## src/rtl/spike_rate_encoder_if.sv

```systemverilog
`default_nettype none
// ============================================================================
//  Module      : spike_rate_encoder_if
//  Description : Control/stimulus bundle between a frame driver and the
//                spike rate encoder (load/enable/intensities in, spikes and
//                frame status out).
//  Revision    : 1.0 - initial release
// ============================================================================
interface spike_rate_encoder_if #(
    parameter int IN_W = 4
) ();
    logic            en;
    logic            load;
    logic [IN_W-1:0] int1;
    logic [IN_W-1:0] int2;
    logic            v_out1;
    logic            v_out2;
    logic            busy;
    logic            frame_done;

    modport master (
        output en, load, int1, int2,
        input  v_out1, v_out2, busy, frame_done
    );

    modport slave (
        input  en, load, int1, int2,
        output v_out1, v_out2, busy, frame_done
    );
endinterface
`default_nettype wire

```

## src/rtl/spike_rate_encoder.sv

```systemverilog
`default_nettype none
// ============================================================================
//  Module      : spike_rate_encoder
//  Description : Converts two captured intensities into deterministic
//                rate-coded spike trains using phase accumulators. Each
//                stimulus is a frame of FRAME_LEN enabled RUN cycles followed
//                by REST_LEN silent cycles.
//  Revision    : 1.0 - initial release
// ============================================================================
module spike_rate_encoder #(
    parameter int IN_W      = 4,
    parameter int FRAME_LEN = 16,
    parameter int REST_LEN  = 4
) (
    input  logic                 clk,
    input  logic                 rst_n,
    spike_rate_encoder_if.slave  bus
);

    typedef enum logic [1:0] {
        S_IDLE = 2'd0,
        S_RUN  = 2'd1,
        S_REST = 2'd2
    } state_t;

    localparam int RUN_W  = (FRAME_LEN > 1) ? $clog2(FRAME_LEN) : 1;
    localparam int REST_W = (REST_LEN  > 1) ? $clog2(REST_LEN)  : 1;
    localparam logic [RUN_W-1:0]  RUN_LAST  = RUN_W'(FRAME_LEN - 1);
    localparam logic [REST_W-1:0] REST_LAST = REST_W'(REST_LEN - 1);

    state_t            state_q,  state_d;
    logic [IN_W-1:0]   acc1_q,   acc1_d;
    logic [IN_W-1:0]   acc2_q,   acc2_d;
    logic [IN_W-1:0]   int1_q,   int1_d;
    logic [IN_W-1:0]   int2_q,   int2_d;
    logic [RUN_W-1:0]  run_cnt_q,  run_cnt_d;
    logic [REST_W-1:0] rest_cnt_q, rest_cnt_d;
    logic              v1_q,   v1_d;
    logic              v2_q,   v2_d;
    logic              busy_q, busy_d;
    logic              done_q, done_d;

    // One extra bit so the accumulator carry becomes the spike.
    logic [IN_W:0]     w_sum1;
    logic [IN_W:0]     w_sum2;

    assign w_sum1 = {1'b0, acc1_q} + {1'b0, int1_q};
    assign w_sum2 = {1'b0, acc2_q} + {1'b0, int2_q};

    // State register: reset aborts any frame in progress without a done pulse.
    always_ff @(posedge clk or negedge rst_n) begin
        if (!rst_n) begin
            state_q    <= S_IDLE;
            acc1_q     <= '0;
            acc2_q     <= '0;
            int1_q     <= '0;
            int2_q     <= '0;
            run_cnt_q  <= '0;
            rest_cnt_q <= '0;
            v1_q       <= 1'b0;
            v2_q       <= 1'b0;
            busy_q     <= 1'b0;
            done_q     <= 1'b0;
        end else begin
            state_q    <= state_d;
            acc1_q     <= acc1_d;
            acc2_q     <= acc2_d;
            int1_q     <= int1_d;
            int2_q     <= int2_d;
            run_cnt_q  <= run_cnt_d;
            rest_cnt_q <= rest_cnt_d;
            v1_q       <= v1_d;
            v2_q       <= v2_d;
            busy_q     <= busy_d;
            done_q     <= done_d;
        end
    end

    // Next-state and registered-output decode; spikes default to silent.
    always_comb begin
        state_d    = state_q;
        acc1_d     = acc1_q;
        acc2_d     = acc2_q;
        int1_d     = int1_q;
        int2_d     = int2_q;
        run_cnt_d  = run_cnt_q;
        rest_cnt_d = rest_cnt_q;
        v1_d       = 1'b0;
        v2_d       = 1'b0;
        done_d     = 1'b0;

        case (state_q)
            S_IDLE: begin
                // Load is only honoured here, so a load held through a
                // frame's done pulse starts the next frame back-to-back.
                if (bus.load) begin
                    int1_d    = bus.int1;
                    int2_d    = bus.int2;
                    acc1_d    = '0;
                    acc2_d    = '0;
                    run_cnt_d = '0;
                    state_d   = S_RUN;
                end
            end
            S_RUN: begin
                if (bus.en) begin
                    v1_d      = w_sum1[IN_W];
                    v2_d      = w_sum2[IN_W];
                    acc1_d    = w_sum1[IN_W-1:0];
                    acc2_d    = w_sum2[IN_W-1:0];
                    run_cnt_d = run_cnt_q + RUN_W'(1);
                    if (run_cnt_q == RUN_LAST) begin
                        run_cnt_d  = run_cnt_q;
                        rest_cnt_d = '0;
                        state_d    = S_REST;
                    end
                end
            end
            S_REST: begin
                // Rest length is fixed and does not depend on en.
                rest_cnt_d = rest_cnt_q + REST_W'(1);
                if (rest_cnt_q == REST_LAST) begin
                    rest_cnt_d = rest_cnt_q;
                    done_d     = 1'b1;
                    state_d    = S_IDLE;
                end
            end
            default: begin
                state_d = S_IDLE;
            end
        endcase

        busy_d = (state_d != S_IDLE);
    end

    assign bus.v_out1     = v1_q;
    assign bus.v_out2     = v2_q;
    assign bus.busy       = busy_q;
    assign bus.frame_done = done_q;

endmodule
`default_nettype wire

```

## src/flat_wrapper.sv

```systemverilog
// flat-port wrapper written by rule: the top's interface ports become plain ports
module spike_rate_encoder_flat 
#(
    parameter int IN_W      = 4,
    parameter int FRAME_LEN = 16,
    parameter int REST_LEN  = 4
)
  (clk, rst_n, bus_en, bus_load, bus_int1, bus_int2, bus_v_out1, bus_v_out2, bus_busy, bus_frame_done);
  spike_rate_encoder_if #(.IN_W(IN_W)) bus_i ();
  input  logic clk;
  input  logic rst_n;
  input wire logic [$bits(bus_i.en)-1:0] bus_en;
  input wire logic [$bits(bus_i.load)-1:0] bus_load;
  input wire logic [$bits(bus_i.int1)-1:0] bus_int1;
  input wire logic [$bits(bus_i.int2)-1:0] bus_int2;
  output wire logic [$bits(bus_i.v_out1)-1:0] bus_v_out1;
  output wire logic [$bits(bus_i.v_out2)-1:0] bus_v_out2;
  output wire logic [$bits(bus_i.busy)-1:0] bus_busy;
  output wire logic [$bits(bus_i.frame_done)-1:0] bus_frame_done;
  assign bus_i.en = bus_en;
  assign bus_i.load = bus_load;
  assign bus_i.int1 = bus_int1;
  assign bus_i.int2 = bus_int2;
  assign bus_v_out1 = bus_i.v_out1;
  assign bus_v_out2 = bus_i.v_out2;
  assign bus_busy = bus_i.busy;
  assign bus_frame_done = bus_i.frame_done;
  spike_rate_encoder #(.IN_W(IN_W), .FRAME_LEN(FRAME_LEN), .REST_LEN(REST_LEN)) u_core (.clk(clk), .rst_n(rst_n), .bus(bus_i));
endmodule
```

## config.mk

```make
export PLATFORM = asap7
export DESIGN_NAME = spike_rate_encoder_flat
export DESIGN_NICKNAME = d
export VERILOG_FILES = /design/src/rtl/spike_rate_encoder_if.sv /design/src/rtl/spike_rate_encoder.sv /design/src/flat_wrapper.sv
export SDC_FILE = /design/constraint.sdc
export NUM_CORES = 1
export LEC_CHECK = 0
export BUFFER_PORTS_ARGS = -buffer_cell BUFx2_ASAP7_75t_R
export CAP_MARGIN = 20
export CORE_AREA = 1 1 7.1 7.3
export CORNER = TC
export CTS_BUF_LIST = BUFx2_ASAP7_75t_R
export DETAILED_ROUTE_END_ITERATION = 16
export DIE_AREA = 0 0 8.1 8.3
export GPL_TIMING_DRIVEN = 0
export PLACE_DENSITY = 0.82
export SYNTH_ARGS = -nofsm -noshare
export SYNTH_HDL_FRONTEND = slang
export SYNTH_SLANG_ARGS = --single-unit
export TNS_END_PERCENT = 30
```

## constraint.sdc

```tcl
# times in ps, capacitances in fF
create_clock -name clk -period 290 [get_ports clk]
set_input_delay 58 -clock clk [delete_from_list [all_inputs] [get_ports clk]]
set_output_delay 58 -clock clk [all_outputs]
set_load 5 [all_outputs]
```

# Word level (Yosys, flattened, before mapping)
# Cells that the tools add are included.
# Widths: inputs -> output; s select.
word_totals:
  reg_bits: 28
  out_inout_bits: 4
  wordCells: 55
op_classes:
  n_addsub: 4
  eq_ne: 9
  muxes: 23
  reduce_logical: 8
ops:
  columns: ["operator", "n"]
  rows:
  - ["$pmux 4 s2", 3]
  - ["$mux 4", 5]
  - ["$mux 2", 7]
  - ["$add 4x4->5", 2]
  - ["$ne 2x2->1 const B", 4]
  - ["$reduce_and 4->1", 2]
  - ["$mux 1", 6]
  - ["$pmux 2 s3", 1]
  - ["$reduce_bool 2->1", 3]
  - ["$add 4x1->4 const B", 1]
  - ["$eq 2x2->1 const B", 2]
  - ["$eq 4x4->1 const B", 1]
  - ["$pmux 2 s2", 1]
  - ["$reduce_and 3->1", 1]
  - ["$add 2x1->2 const B", 1]
  - ["$eq 2x1->1 const B", 1]
  - ["$logic_not 2->1", 1]
  - ["$ne 2x1->1 const B", 1]
  - ["$reduce_and 2->1", 1]

# Longest topological paths before layout
# Gate-level depths: netlist of run 1.
logic_depth:
  depth_word: 5
  ltp_mapped: 6
  mapped_depth_nobuf: 6

# Worst setup path after synthesis of run 1
# Ideal clock, no wire load.
synth_path:
  path_kind: "flip-flop to flip-flop"
  startpoint: "register u_core.int1_q[0]"
  endpoint: "register u_core.v1_q, in the netlist u_core.bus.v_out1"
  setup_time_ps: 23.5
  t_arrival_ps: 212.7
  path_slack_ps: 53.8
  path_stages_with_launch: 7
  n_path_buf: 0
  path_cell_list: "DFFASRHQNx1 -> OR2x2 -> FAx1 -> INVx1 -> MAJx2 -> MAJx2 -> NOR2x1"
synth_via:
  elab_chain_cells: 3
synth_rtl:
  columns: ["element", "line_no", "text"]
  rows:
  - ["from (decl)", "spike_rate_encoder.sv:34", "logic [IN_W-1:0] int1_q, int1_d;"]
  - ["from (signal assigned)", "spike_rate_encoder.sv:68", "int1_q <= int1_d;"]
  - ["$add 4x4->5", "spike_rate_encoder.sv:47", "assign w_sum1 = {1'b0, acc1_q} + {1'b0, int1_q};"]
  - ["$mux 1", "spike_rate_encoder.sv:106", "if (bus.en) begin"]
  - ["$mux 1", "spike_rate_encoder.sv:92", "case (state_q)"]
  - ["net u_core.v1_d", "spike_rate_encoder.sv:38", "logic v1_q, v1_d;"]
  - ["to (signal assigned)", "spike_rate_encoder.sv:72", "v1_q <= v1_d;"]
  - ["to (decl)", "spike_rate_encoder.sv:38", null]
# The timed path passes the listed nets, and every way through them passes these cells.
# A chain may end at the register's enable or synchronous reset.

# Worst setup path after layout of run 1
layout_path:
  startpoint: "register u_core.state_q[1]"
  endpoint: "register u_core.run_cnt_q[1]"
layout_via:
  elab_chain_cells: 3
  word_cells_on_any_way: 8
  classes_between: "eq/ne: 4; mux: 1; reduce/logical: 3"
layout_rtl:
  columns: ["element", "line_no", "text"]
  rows:
  - ["from (decl)", "spike_rate_encoder.sv:31", "state_t state_q, state_d;"]
  - ["from (signal assigned)", "spike_rate_encoder.sv:65", "state_q <= state_d;"]
  - ["$eq 2x1->1 or $logic_not 2->1 (tied branches)", "spike_rate_encoder.sv:92", null]
  - ["$ne 2x2->1 (no line) or $reduce_bool 2->1 (tied branches)", null, null]
  - ["$reduce_and 4->1 (no line)", null, null]
  - ["to (signal assigned)", "spike_rate_encoder.sv:70", "run_cnt_q <= run_cnt_d;"]
  - ["to (decl)", "spike_rate_encoder.sv:36", "logic [RUN_W-1:0] run_cnt_q, run_cnt_d;"]
# Parallel ways exist; a longest one is shown, timed or not.

==> metrics.cfg, run 1 <==
[outcome]
status=complete, no violations

[clock_tree]
cts_buffer_depth=2
clock_latency_ps=52
htree_levels=1
cts_setup_buffers=0
cts_tree=done
clkTransAtPathRegs_ps=44
cts-root-buf=BUFx2
cts_resized=0
cts_made_buffers=3
ctsHoldBuffers=0
cts_num_sinks=28

[sta]
layout_min_cycle_time_ps=259
final_hold_viol_count=0
finalSetupViolations=0
finClkSkew_ps=5.43
worstMarginPinSlew_ps=123
slew_violations=0
holdWs_ps=17.6
max_freq_mhz=3860
rsz0062_at_grt=no
period_share_pct=89.4
tns_ps=0
slew-limit-headroom_pct=61.6

[place]
dpl_cell_area_um2=25.4
io_buffer_count=15
gp_congestion=0.493
dp_hpwl_um=275

[global_route]
grt_use_total_pct=7.09
first_global_vias=1416
grt_start_max_net_pins=29
grt_pass1_wl_um=614
grt.overflow.total=0

[layout]
layout-drive-gt1-share_pct=26.6
nets=204
fin_util_pct=68.2
area_growth_pct=17.6
num_antenna_cells=0
design_area_um2=25.6

[routing]
vias_per_cell=6.25
vias=1463
postRouteAntennaNets=0
drcViolationCount=0
first_pass_iters=3
first_iter_violations=20
wl_per_cell_um=1.58
wirelength_um=369
dr_wl_m3_um=201
drt-m2-wl_um=124
wl_m4_um=34

[critical_path]
r2r_end=u_core.run_cnt_q[1]
critPathSlowestCell=DFFASRHQNx1
worstSetupPathType=reg -> reg
r2r_slack_ps=31
max_stage_delay_ps=88
arrival_ps=295
cp_max_fo=7
endpoint_kind=flip-flop
rr_startpoint=u_core.state_q[1]
worstSetupStartpointType=flip-flop
reg2regPathDepth=5
crit_chain=AND3x4 -> AO31x2 -> AND3x1 -> AO21x1 -> AO221x2
cp.required_ps=326

[power_and_ir_drop]
p_leak_nw=15.0
power_density_nw_per_um2=23200
power_mw=0.594
ir_drop_mv=6.84

[floorplan]
dieArea_um2=67.2
core-area_um2=37.6
die_w_um=8.10
initial_core_util_pct=58.0
io_pins=16
fp.dieH_um=8.30
num_rows=23

[hold_path]
min_to=u_core.int2_q[0]
hold_depth=2
hold_start=bus_int2[0]
min_path_type=in -> reg

[synthesis]
syn_area_um2=21.8
postSynthAreaPerCell_um2=0.152
yosysWarnings=1
yosys_register_bits=28
ys_seq_area_share_pct=48.7
synth_ff_type=DFFASRHQNx1
synth_cell_types=32
ys_async_sr_fraction_pct=100
netlist_instances=143

[run]
maxCapViolCount=0

-- worst max-delay path, delay by kind of cell, from the launching register on --
family           cells  cell delay [ps]
AND/OR/NAND/NOR      2               69
flip-flops           1               88
AO/OA/AOI/OAI        3               85
-- worst max-delay path by stage --
stage	startpoint	end	slack, ps
2_1_floorplan	u_core.int1_q[0]	u_core.bus.v_out1	54
3_3_place_gp	u_core.state_q[1]	u_core.run_cnt_q[1]	45
3_5_place_dp	u_core.state_q[1]	u_core.run_cnt_q[1]	40
6_report	u_core.state_q[1]	u_core.run_cnt_q[1]	31
5_1_grt	u_core.state_q[1]	u_core.run_cnt_q[1]	27
4_1_cts	u_core.state_q[1]	u_core.run_cnt_q[1]	33
-- kinds of logic (layout without fill, tap and decap cells) --
family	after synthesis	count (layout)	synth area share, %
AOI/OAI and AO/OA	43	43	22.2
xor gates and xnor gates	4	4	3.01
and+or+nand+nor	36	36	15.5
other	1	28	0.201
DFF	28	28	48.7
buffers and inverters	25	43	6.16
adders and majority gates	6	6	4.28
-- cell usage after synthesis (all sizes together), types with 2 or more instances --
cell | count | area share, %
DFFASRHQN | 28 | 49
AO21 | 21 | 8.4
INV | 21 | 4.4
NOR2 | 14 | 5.9
AND3 | 9 | 4.1
OA211 | 5 | 2.7
OA21 | 5 | 2.3
BUF | 4 | 1.8
MAJ | 4 | 2.4
NAND2 | 4 | 1.6
AOI211 | 3 | 2.4
OAI21 | 3 | 1.6
OR3 | 3 | 1.2
AND2 | 2 | 0.80
FA | 2 | 1.9
OA222 | 2 | 1.6
OR2 | 2 | 0.80
XNOR2 | 2 | 1.5
XOR2 | 2 | 1.5
-- metrics by stage --
step / setup slack (ps) / std cells
finish: 30.6 / 234
global route: 27.4 / 234
CTS: 33.2 / 234
detailed placement: 40.3 / 231
global placement: 44.9 / 231
floorplan: 53.8 / 170
-- registers in the layout (all words and copies together) (netlist names) --
register,cells
u_core.bus.busy,1
u_core.bus.frame_done,1
u_core.bus.v_out1,1
u_core.rest_cnt_q,2
u_core.int2_q,4
u_core.acc2_q,4
u_core.acc1_q,4
u_core.int1_q,4
u_core.run_cnt_q,4
u_core.bus.v_out2,1
u_core.state_q,2
-- where the power goes --
| part | internal, mW | switching [mW] |
|---|---|---|
| registers | 0.178 | 0.0598 |
| clock network | 0.0109 | 0.0320 |
| logic | 0.164 | 0.150 |
| total | 0.353 | 0.242 |
-- layer usage --
layer  part of all wire [%]  track usage [%]  up-vias
M2                       34             14.1      821
M7                        0                0        -
M3                       54             16.0       87
M1                        -                -      543
M6                        0                0        0
M5                      2.7             2.50        0
M4                      9.2             1.83       12
-- placed cells by master, fill, tap and decap left out, drive strengths merged, types with 2 or more instances in the layout --
cell type / instances
XOR2: 2
OR2: 2
NOR2: 14
NAND2: 4
BUF: 22
OA21: 5
OA222: 2
AO21: 21
INV: 21
OAI21: 3
XNOR2: 2
OA211: 5
AND2: 2
DFFASRHQN: 28
OR3: 3
FA: 2
MAJ: 4
AND3: 9
AOI211: 3
TIEHI: 28
-- final cells by class --
type                    instances  area, um^2
fillers                       193        11.9
flip-flops and latches         28        10.6
multi-input cells              89        9.78
well taps                      46        1.34
tie cells                      28        1.22
repair buffers                 15        1.09
inverters                      21       0.948
plain buffers                   4       0.394
clock buffers                   3       0.219
Note: power is estimated with default switching activity, not from simulation.
==> run 2: changes to the inputs <==
- CTS_BUF_LIST: BUFx2_ASAP7_75t_R -> BUFx4_ASAP7_75t_R BUFx8_ASAP7_75t_R
==> metrics.cfg, run 2 (same netlist as run 1, synthesis figures left out) <==
[power_and_ir_drop]
p_leak_nw=15.2
power_density_nw_per_um2=23500
ir_drop_mv=7.69

[clock_tree]
cts_num_sinks=28
cts_made_buffers=3
cts-root-buf=BUFx4
cts_setup_buffers=0
cts_resized=0
cts_buffer_depth=2
ctsHoldBuffers=0
cts_tree=done
clock_latency_ps=56
clkTransAtPathRegs_ps=28
htree_levels=1

[layout]
area_growth_pct=18.0
fill_cells=193
final_cell_mix=DFFASRHQNx1, TIEHIx1, AO21x1
layout-drive-gt1-share_pct=26.6
nets=204
fin_cells=234
num_antenna_cells=0

[critical_path]
worstPathBufferInverterCount=0
max_stage_delay_ps=83
worstSetupPathType=reg -> reg
arrival_ps=293
endpoint_kind=flip-flop
crit_chain=AND3x4 -> AO31x2 -> AND3x1 -> AO21x1 -> AO221x2
cp.required_ps=329
worstSetupStartpointType=flip-flop
cp_max_fo=7
critPathSlowestCell=DFFASRHQNx1
critPathTopFamily=compound AO/OA/AOI/OAI gates

[place]
dp_hpwl_um=275
gp_congestion=0.493
dp_cells=231
io_buffer_count=15

[routing]
first_iter_violations=31
wirelength_um=371
vias_per_cell=6.20
drt-m2-wl_um=124
wl_per_cell_um=1.59
vias=1451
wl_m4_um=35
postRouteAntennaNets=0
dr_wl_m3_um=201
drcViolationCount=0
first_pass_iters=2

[global_route]
grt_start_max_net_pins=29
grt_use_total_pct=6.97
first_global_vias=1425
grt_pass1_wl_um=616
grt.overflow.total=0

[sta]
finalSetupViolations=0
layout_min_cycle_time_ps=254
slew-limit-headroom_pct=60.1
period_share_pct=87.6
rsz0062_at_grt=no
max_freq_mhz=3940
final_hold_viol_count=0
worstMarginPinSlew_ps=128
tns_ps=0
slew_violations=0
finClkSkew_ps=4.62

[floorplan]
fp.dieH_um=8.30
num_rows=23
dieArea_um2=67.2
io_pins=16
die_w_um=8.10
core-area_um2=37.6
initial_core_util_pct=58.0

[outcome]
status=complete, no violations

[run]
maxCapViolCount=0

[hold_path]
min_path_type=in -> async

-- run 2: cell type report --
| cell class | instances | area, um^2 | share of cell area, % |
|---|---|---|---|
| tap | 46 | 1.34 | 5.22 |
| tie | 28 | 1.22 | 4.76 |
| sequential | 28 | 10.6 | 41.3 |
| timing repair buffer | 15 | 1.09 | 4.25 |
| buffer | 4 | 0.394 | 1.53 |
| multi-input combinational | 89 | 9.78 | 38.1 |
| clock buffer | 3 | 0.306 | 1.19 |
| inverter | 21 | 0.948 | 3.69 |
-- run 2: path summary, 6_finish.rpt --
kind / depth (start not counted) / from / to / slack (ps)
worst max-delay path: 5 / u_core.state_q[1] / u_core.run_cnt_q[1] / 36
worst min-delay path: 1 / rst_n / u_core.bus.v_out1 / 17
worst max register to register: 5 / u_core.state_q[1] / u_core.run_cnt_q[1] / 36
worst min register to register: 1 / u_core.rest_cnt_q[1] / u_core.rest_cnt_q[1] / 64
max in group asynchronous: 1 / rst_n / u_core.run_cnt_q[1] / 243
min in group clk: 2 / bus_int2[0] / u_core.int2_q[0] / 18
-- run 2: per-stage QoR --
stage | instance area, um^2 | utilization, % | hold WS [ps] | power [mW] | setup WS (ps)
after floorplan | 23.0 | - | 36.8 | 0.512 | 53.8
after global placement | 25.4 | 67.6 | 62.4 | 0.542 | 44.9
after detailed placement | 25.4 | 67.6 | 63.5 | 0.554 | 40.3
after CTS | 25.7 | 68.4 | 20.4 | 0.603 | 36.5
after global routing | 25.7 | 68.4 | 17.8 | 0.623 | 30.5
final | 25.7 | 68.4 | 16.9 | 0.603 | 36.1
-- run 2: routing by layer --
metal	vias to the layer above	share of wire (%)	GRT usage [%]
M1	543	-	-
M2	812	33	14.0
M3	86	54	16.3
M4	10	9.4	1.65
M5	0	2.2	1.71
M6	0	0	0
M7	-	0	0
-- run 2: power by group --
| part | internal, mW | leakage (nW) | total [mW] | switching, mW |
|---|---|---|---|---|
| Sequential | 0.179 | 4.72 | 0.238 | 0.0596 |
| Combinational | 0.164 | 10.1 | 0.314 | 0.150 |
| Clock | 0.0191 | 0.358 | 0.0511 | 0.0320 |
| Total | 0.362 | 15.2 | 0.603 | 0.242 |
==> run 3: changes to the inputs <==
- CORE_AREA: 1 1 7.1 7.3 -> 1 1 7.2 7.4
- DIE_AREA: 0 0 8.1 8.3 -> 0 0 8.2 8.4
- MAX_ROUTING_LAYER: unset -> M5
- PLACE_DENSITY: 0.82 -> 0.79
==> metrics.cfg, run 3 (same netlist as run 1, synthesis figures left out) <==
[floorplan]
core-area_um2=38.2
num_rows=23
io_pins=16
fp.dieH_um=8.40
die_w_um=8.20
initial_core_util_pct=57.0
dieArea_um2=68.9

[sta]
finalSetupViolations=0
finClkSkew_ps=3.11
rsz0062_at_grt=no
layout_min_cycle_time_ps=251
slew_violations=0
slew-limit-headroom_pct=61.6
worstMarginPinSlew_ps=123
max_freq_mhz=3990
finalWorstSetupSlack_ps=39.3
period_share_pct=86.4
final_hold_viol_count=0
tns_ps=0

[power_and_ir_drop]
p_sw_share_pct=39.0
ir_drop_mv=7.01
combPwrFrac_pct=50.7
pwr-share-clk_pct=10.4
power_density_nw_per_um2=23600
p_leak_nw=15.4
pwr-share-seq_pct=38.9
intPower_mw=0.373
p_sw_mw=0.238

[routing]
wirelength_um=351
vias=1410
first_iter_violations=13
postRouteAntennaNets=0
first_pass_iters=2
wl_per_cell_um=1.49
drcViolationCount=0
vias_per_cell=6.00

[layout]
area_growth_pct=18.8
nets=204
final_cell_mix=DFFASRHQNx1, TIEHIx1, AO21x1
layout-drive-gt1-share_pct=27.0
num_antenna_cells=0

[critical_path]
cp_max_fo=7
critPathSlowestCell=DFFASRHQNx1
arrival_ps=290
worstSetupStartpointType=flip-flop
worstSetupPathType=reg -> reg
crit_chain=AND3x4 -> AO31x2 -> AND3x1 -> AO21x1 -> AO221x2
max_stage_delay_ps=83
cp.required_ps=329
endpoint_kind=flip-flop

[run]
maxCapViolCount=0

[global_route]
grt_pass1_wl_um=577
grt.overflow.total=0
first_global_vias=1347
grt_start_max_net_pins=29
grt_use_total_pct=8.61

[outcome]
status=complete, no violations

[clock_tree]
cts_resized=0
htree_levels=1
clock_latency_ps=55
cts_made_buffers=3
cts_setup_buffers=0
cts_tree=done
cts_buffer_depth=2
clkTransAtPathRegs_ps=28
cts-root-buf=BUFx4
cts_num_sinks=28
ctsHoldBuffers=0

[place]
io_buffer_count=15
gp_congestion=0.504
place_ws_ps=43.8
dp_hpwl_um=263

[hold_path]
min_path_type=in -> async

==> run 3: metrics by stage <==
| stage | power (mW) | std cells | hold slack (ps) | cell area (um^2) | util (%) |
|---|---|---|---|---|---|
| after global routing | 0.631 | 235 | 17.8 | 25.9 | 67.7 |
| final | 0.611 | 235 | 17.7 | 25.9 | 67.7 |
| after detailed placement | 0.550 | 231 | 63.6 | 25.4 | 66.4 |
| after CTS | 0.612 | 235 | 19.0 | 25.9 | 67.7 |
| after floorplan | 0.512 | 170 | 36.8 | 23.0 | - |
| after global placement | 0.542 | 231 | 62.0 | 25.4 | 66.4 |
==> run 3: cell type report <==
| type | count | area (um^2) |
|---|---|---|
| tie cells | 28 | 1.22 |
| clock buffers | 4 | 0.481 |
| inverters | 21 | 0.948 |
| multi-input cells | 89 | 9.78 |
| plain buffers | 4 | 0.394 |
| fillers | 191 | 12.3 |
| repair buffers | 15 | 1.09 |
| well taps | 46 | 1.34 |
| flip-flops and latches | 28 | 10.6 |
==> run 3: per-layer routing <==
layer	routed length [um]	vias to the layer above	share of wire, %	global-route usage, %
M1	-	543	-	-
M2	128	792	36	14.1
M3	187	65	53	14.7
M4	26	10	7.4	1.56
M5	8	0	2.3	1.68
M6	0	0	0	-
M7	0	-	0	-
==> run 3: critical path, delay by kind of cell, from the launching register on <==
family	cells	cell delay [ps]
compound gates	3	83
simple gates	2	68
flops	1	83
==> run 3: power groups by stage <==
stage | registers, mW | clock network [mW] | logic (mW)
2_1_floorplan | 0.234 | 0 | 0.277
3_3_place_gp | 0.239 | 0 | 0.303
3_5_place_dp | 0.241 | 0 | 0.309
4_1_cts | 0.238 | 0.0644 | 0.310
5_1_grt | 0.242 | 0.0667 | 0.323
6_report | 0.238 | 0.0635 | 0.310
==> run 3: worst paths after layout <==
| path | start | to | slack [ps] | cells after the start |
|---|---|---|---|---|
| hold reg to reg | u_core.rest_cnt_q[1] | u_core.rest_cnt_q[1] | 64 | 1 |
| min in group clk | bus_int1[0] | u_core.int1_q[0] | 19 | 2 |
| hold / removal | rst_n | u_core.state_q[1] | 18 | 1 |
| setup reg to reg | u_core.state_q[1] | u_core.run_cnt_q[1] | 39 | 5 |
| max in group asynchronous | rst_n | u_core.acc2_q[3] | 243 | 1 |
| setup / recovery | u_core.state_q[1] | u_core.run_cnt_q[1] | 39 | 5 |
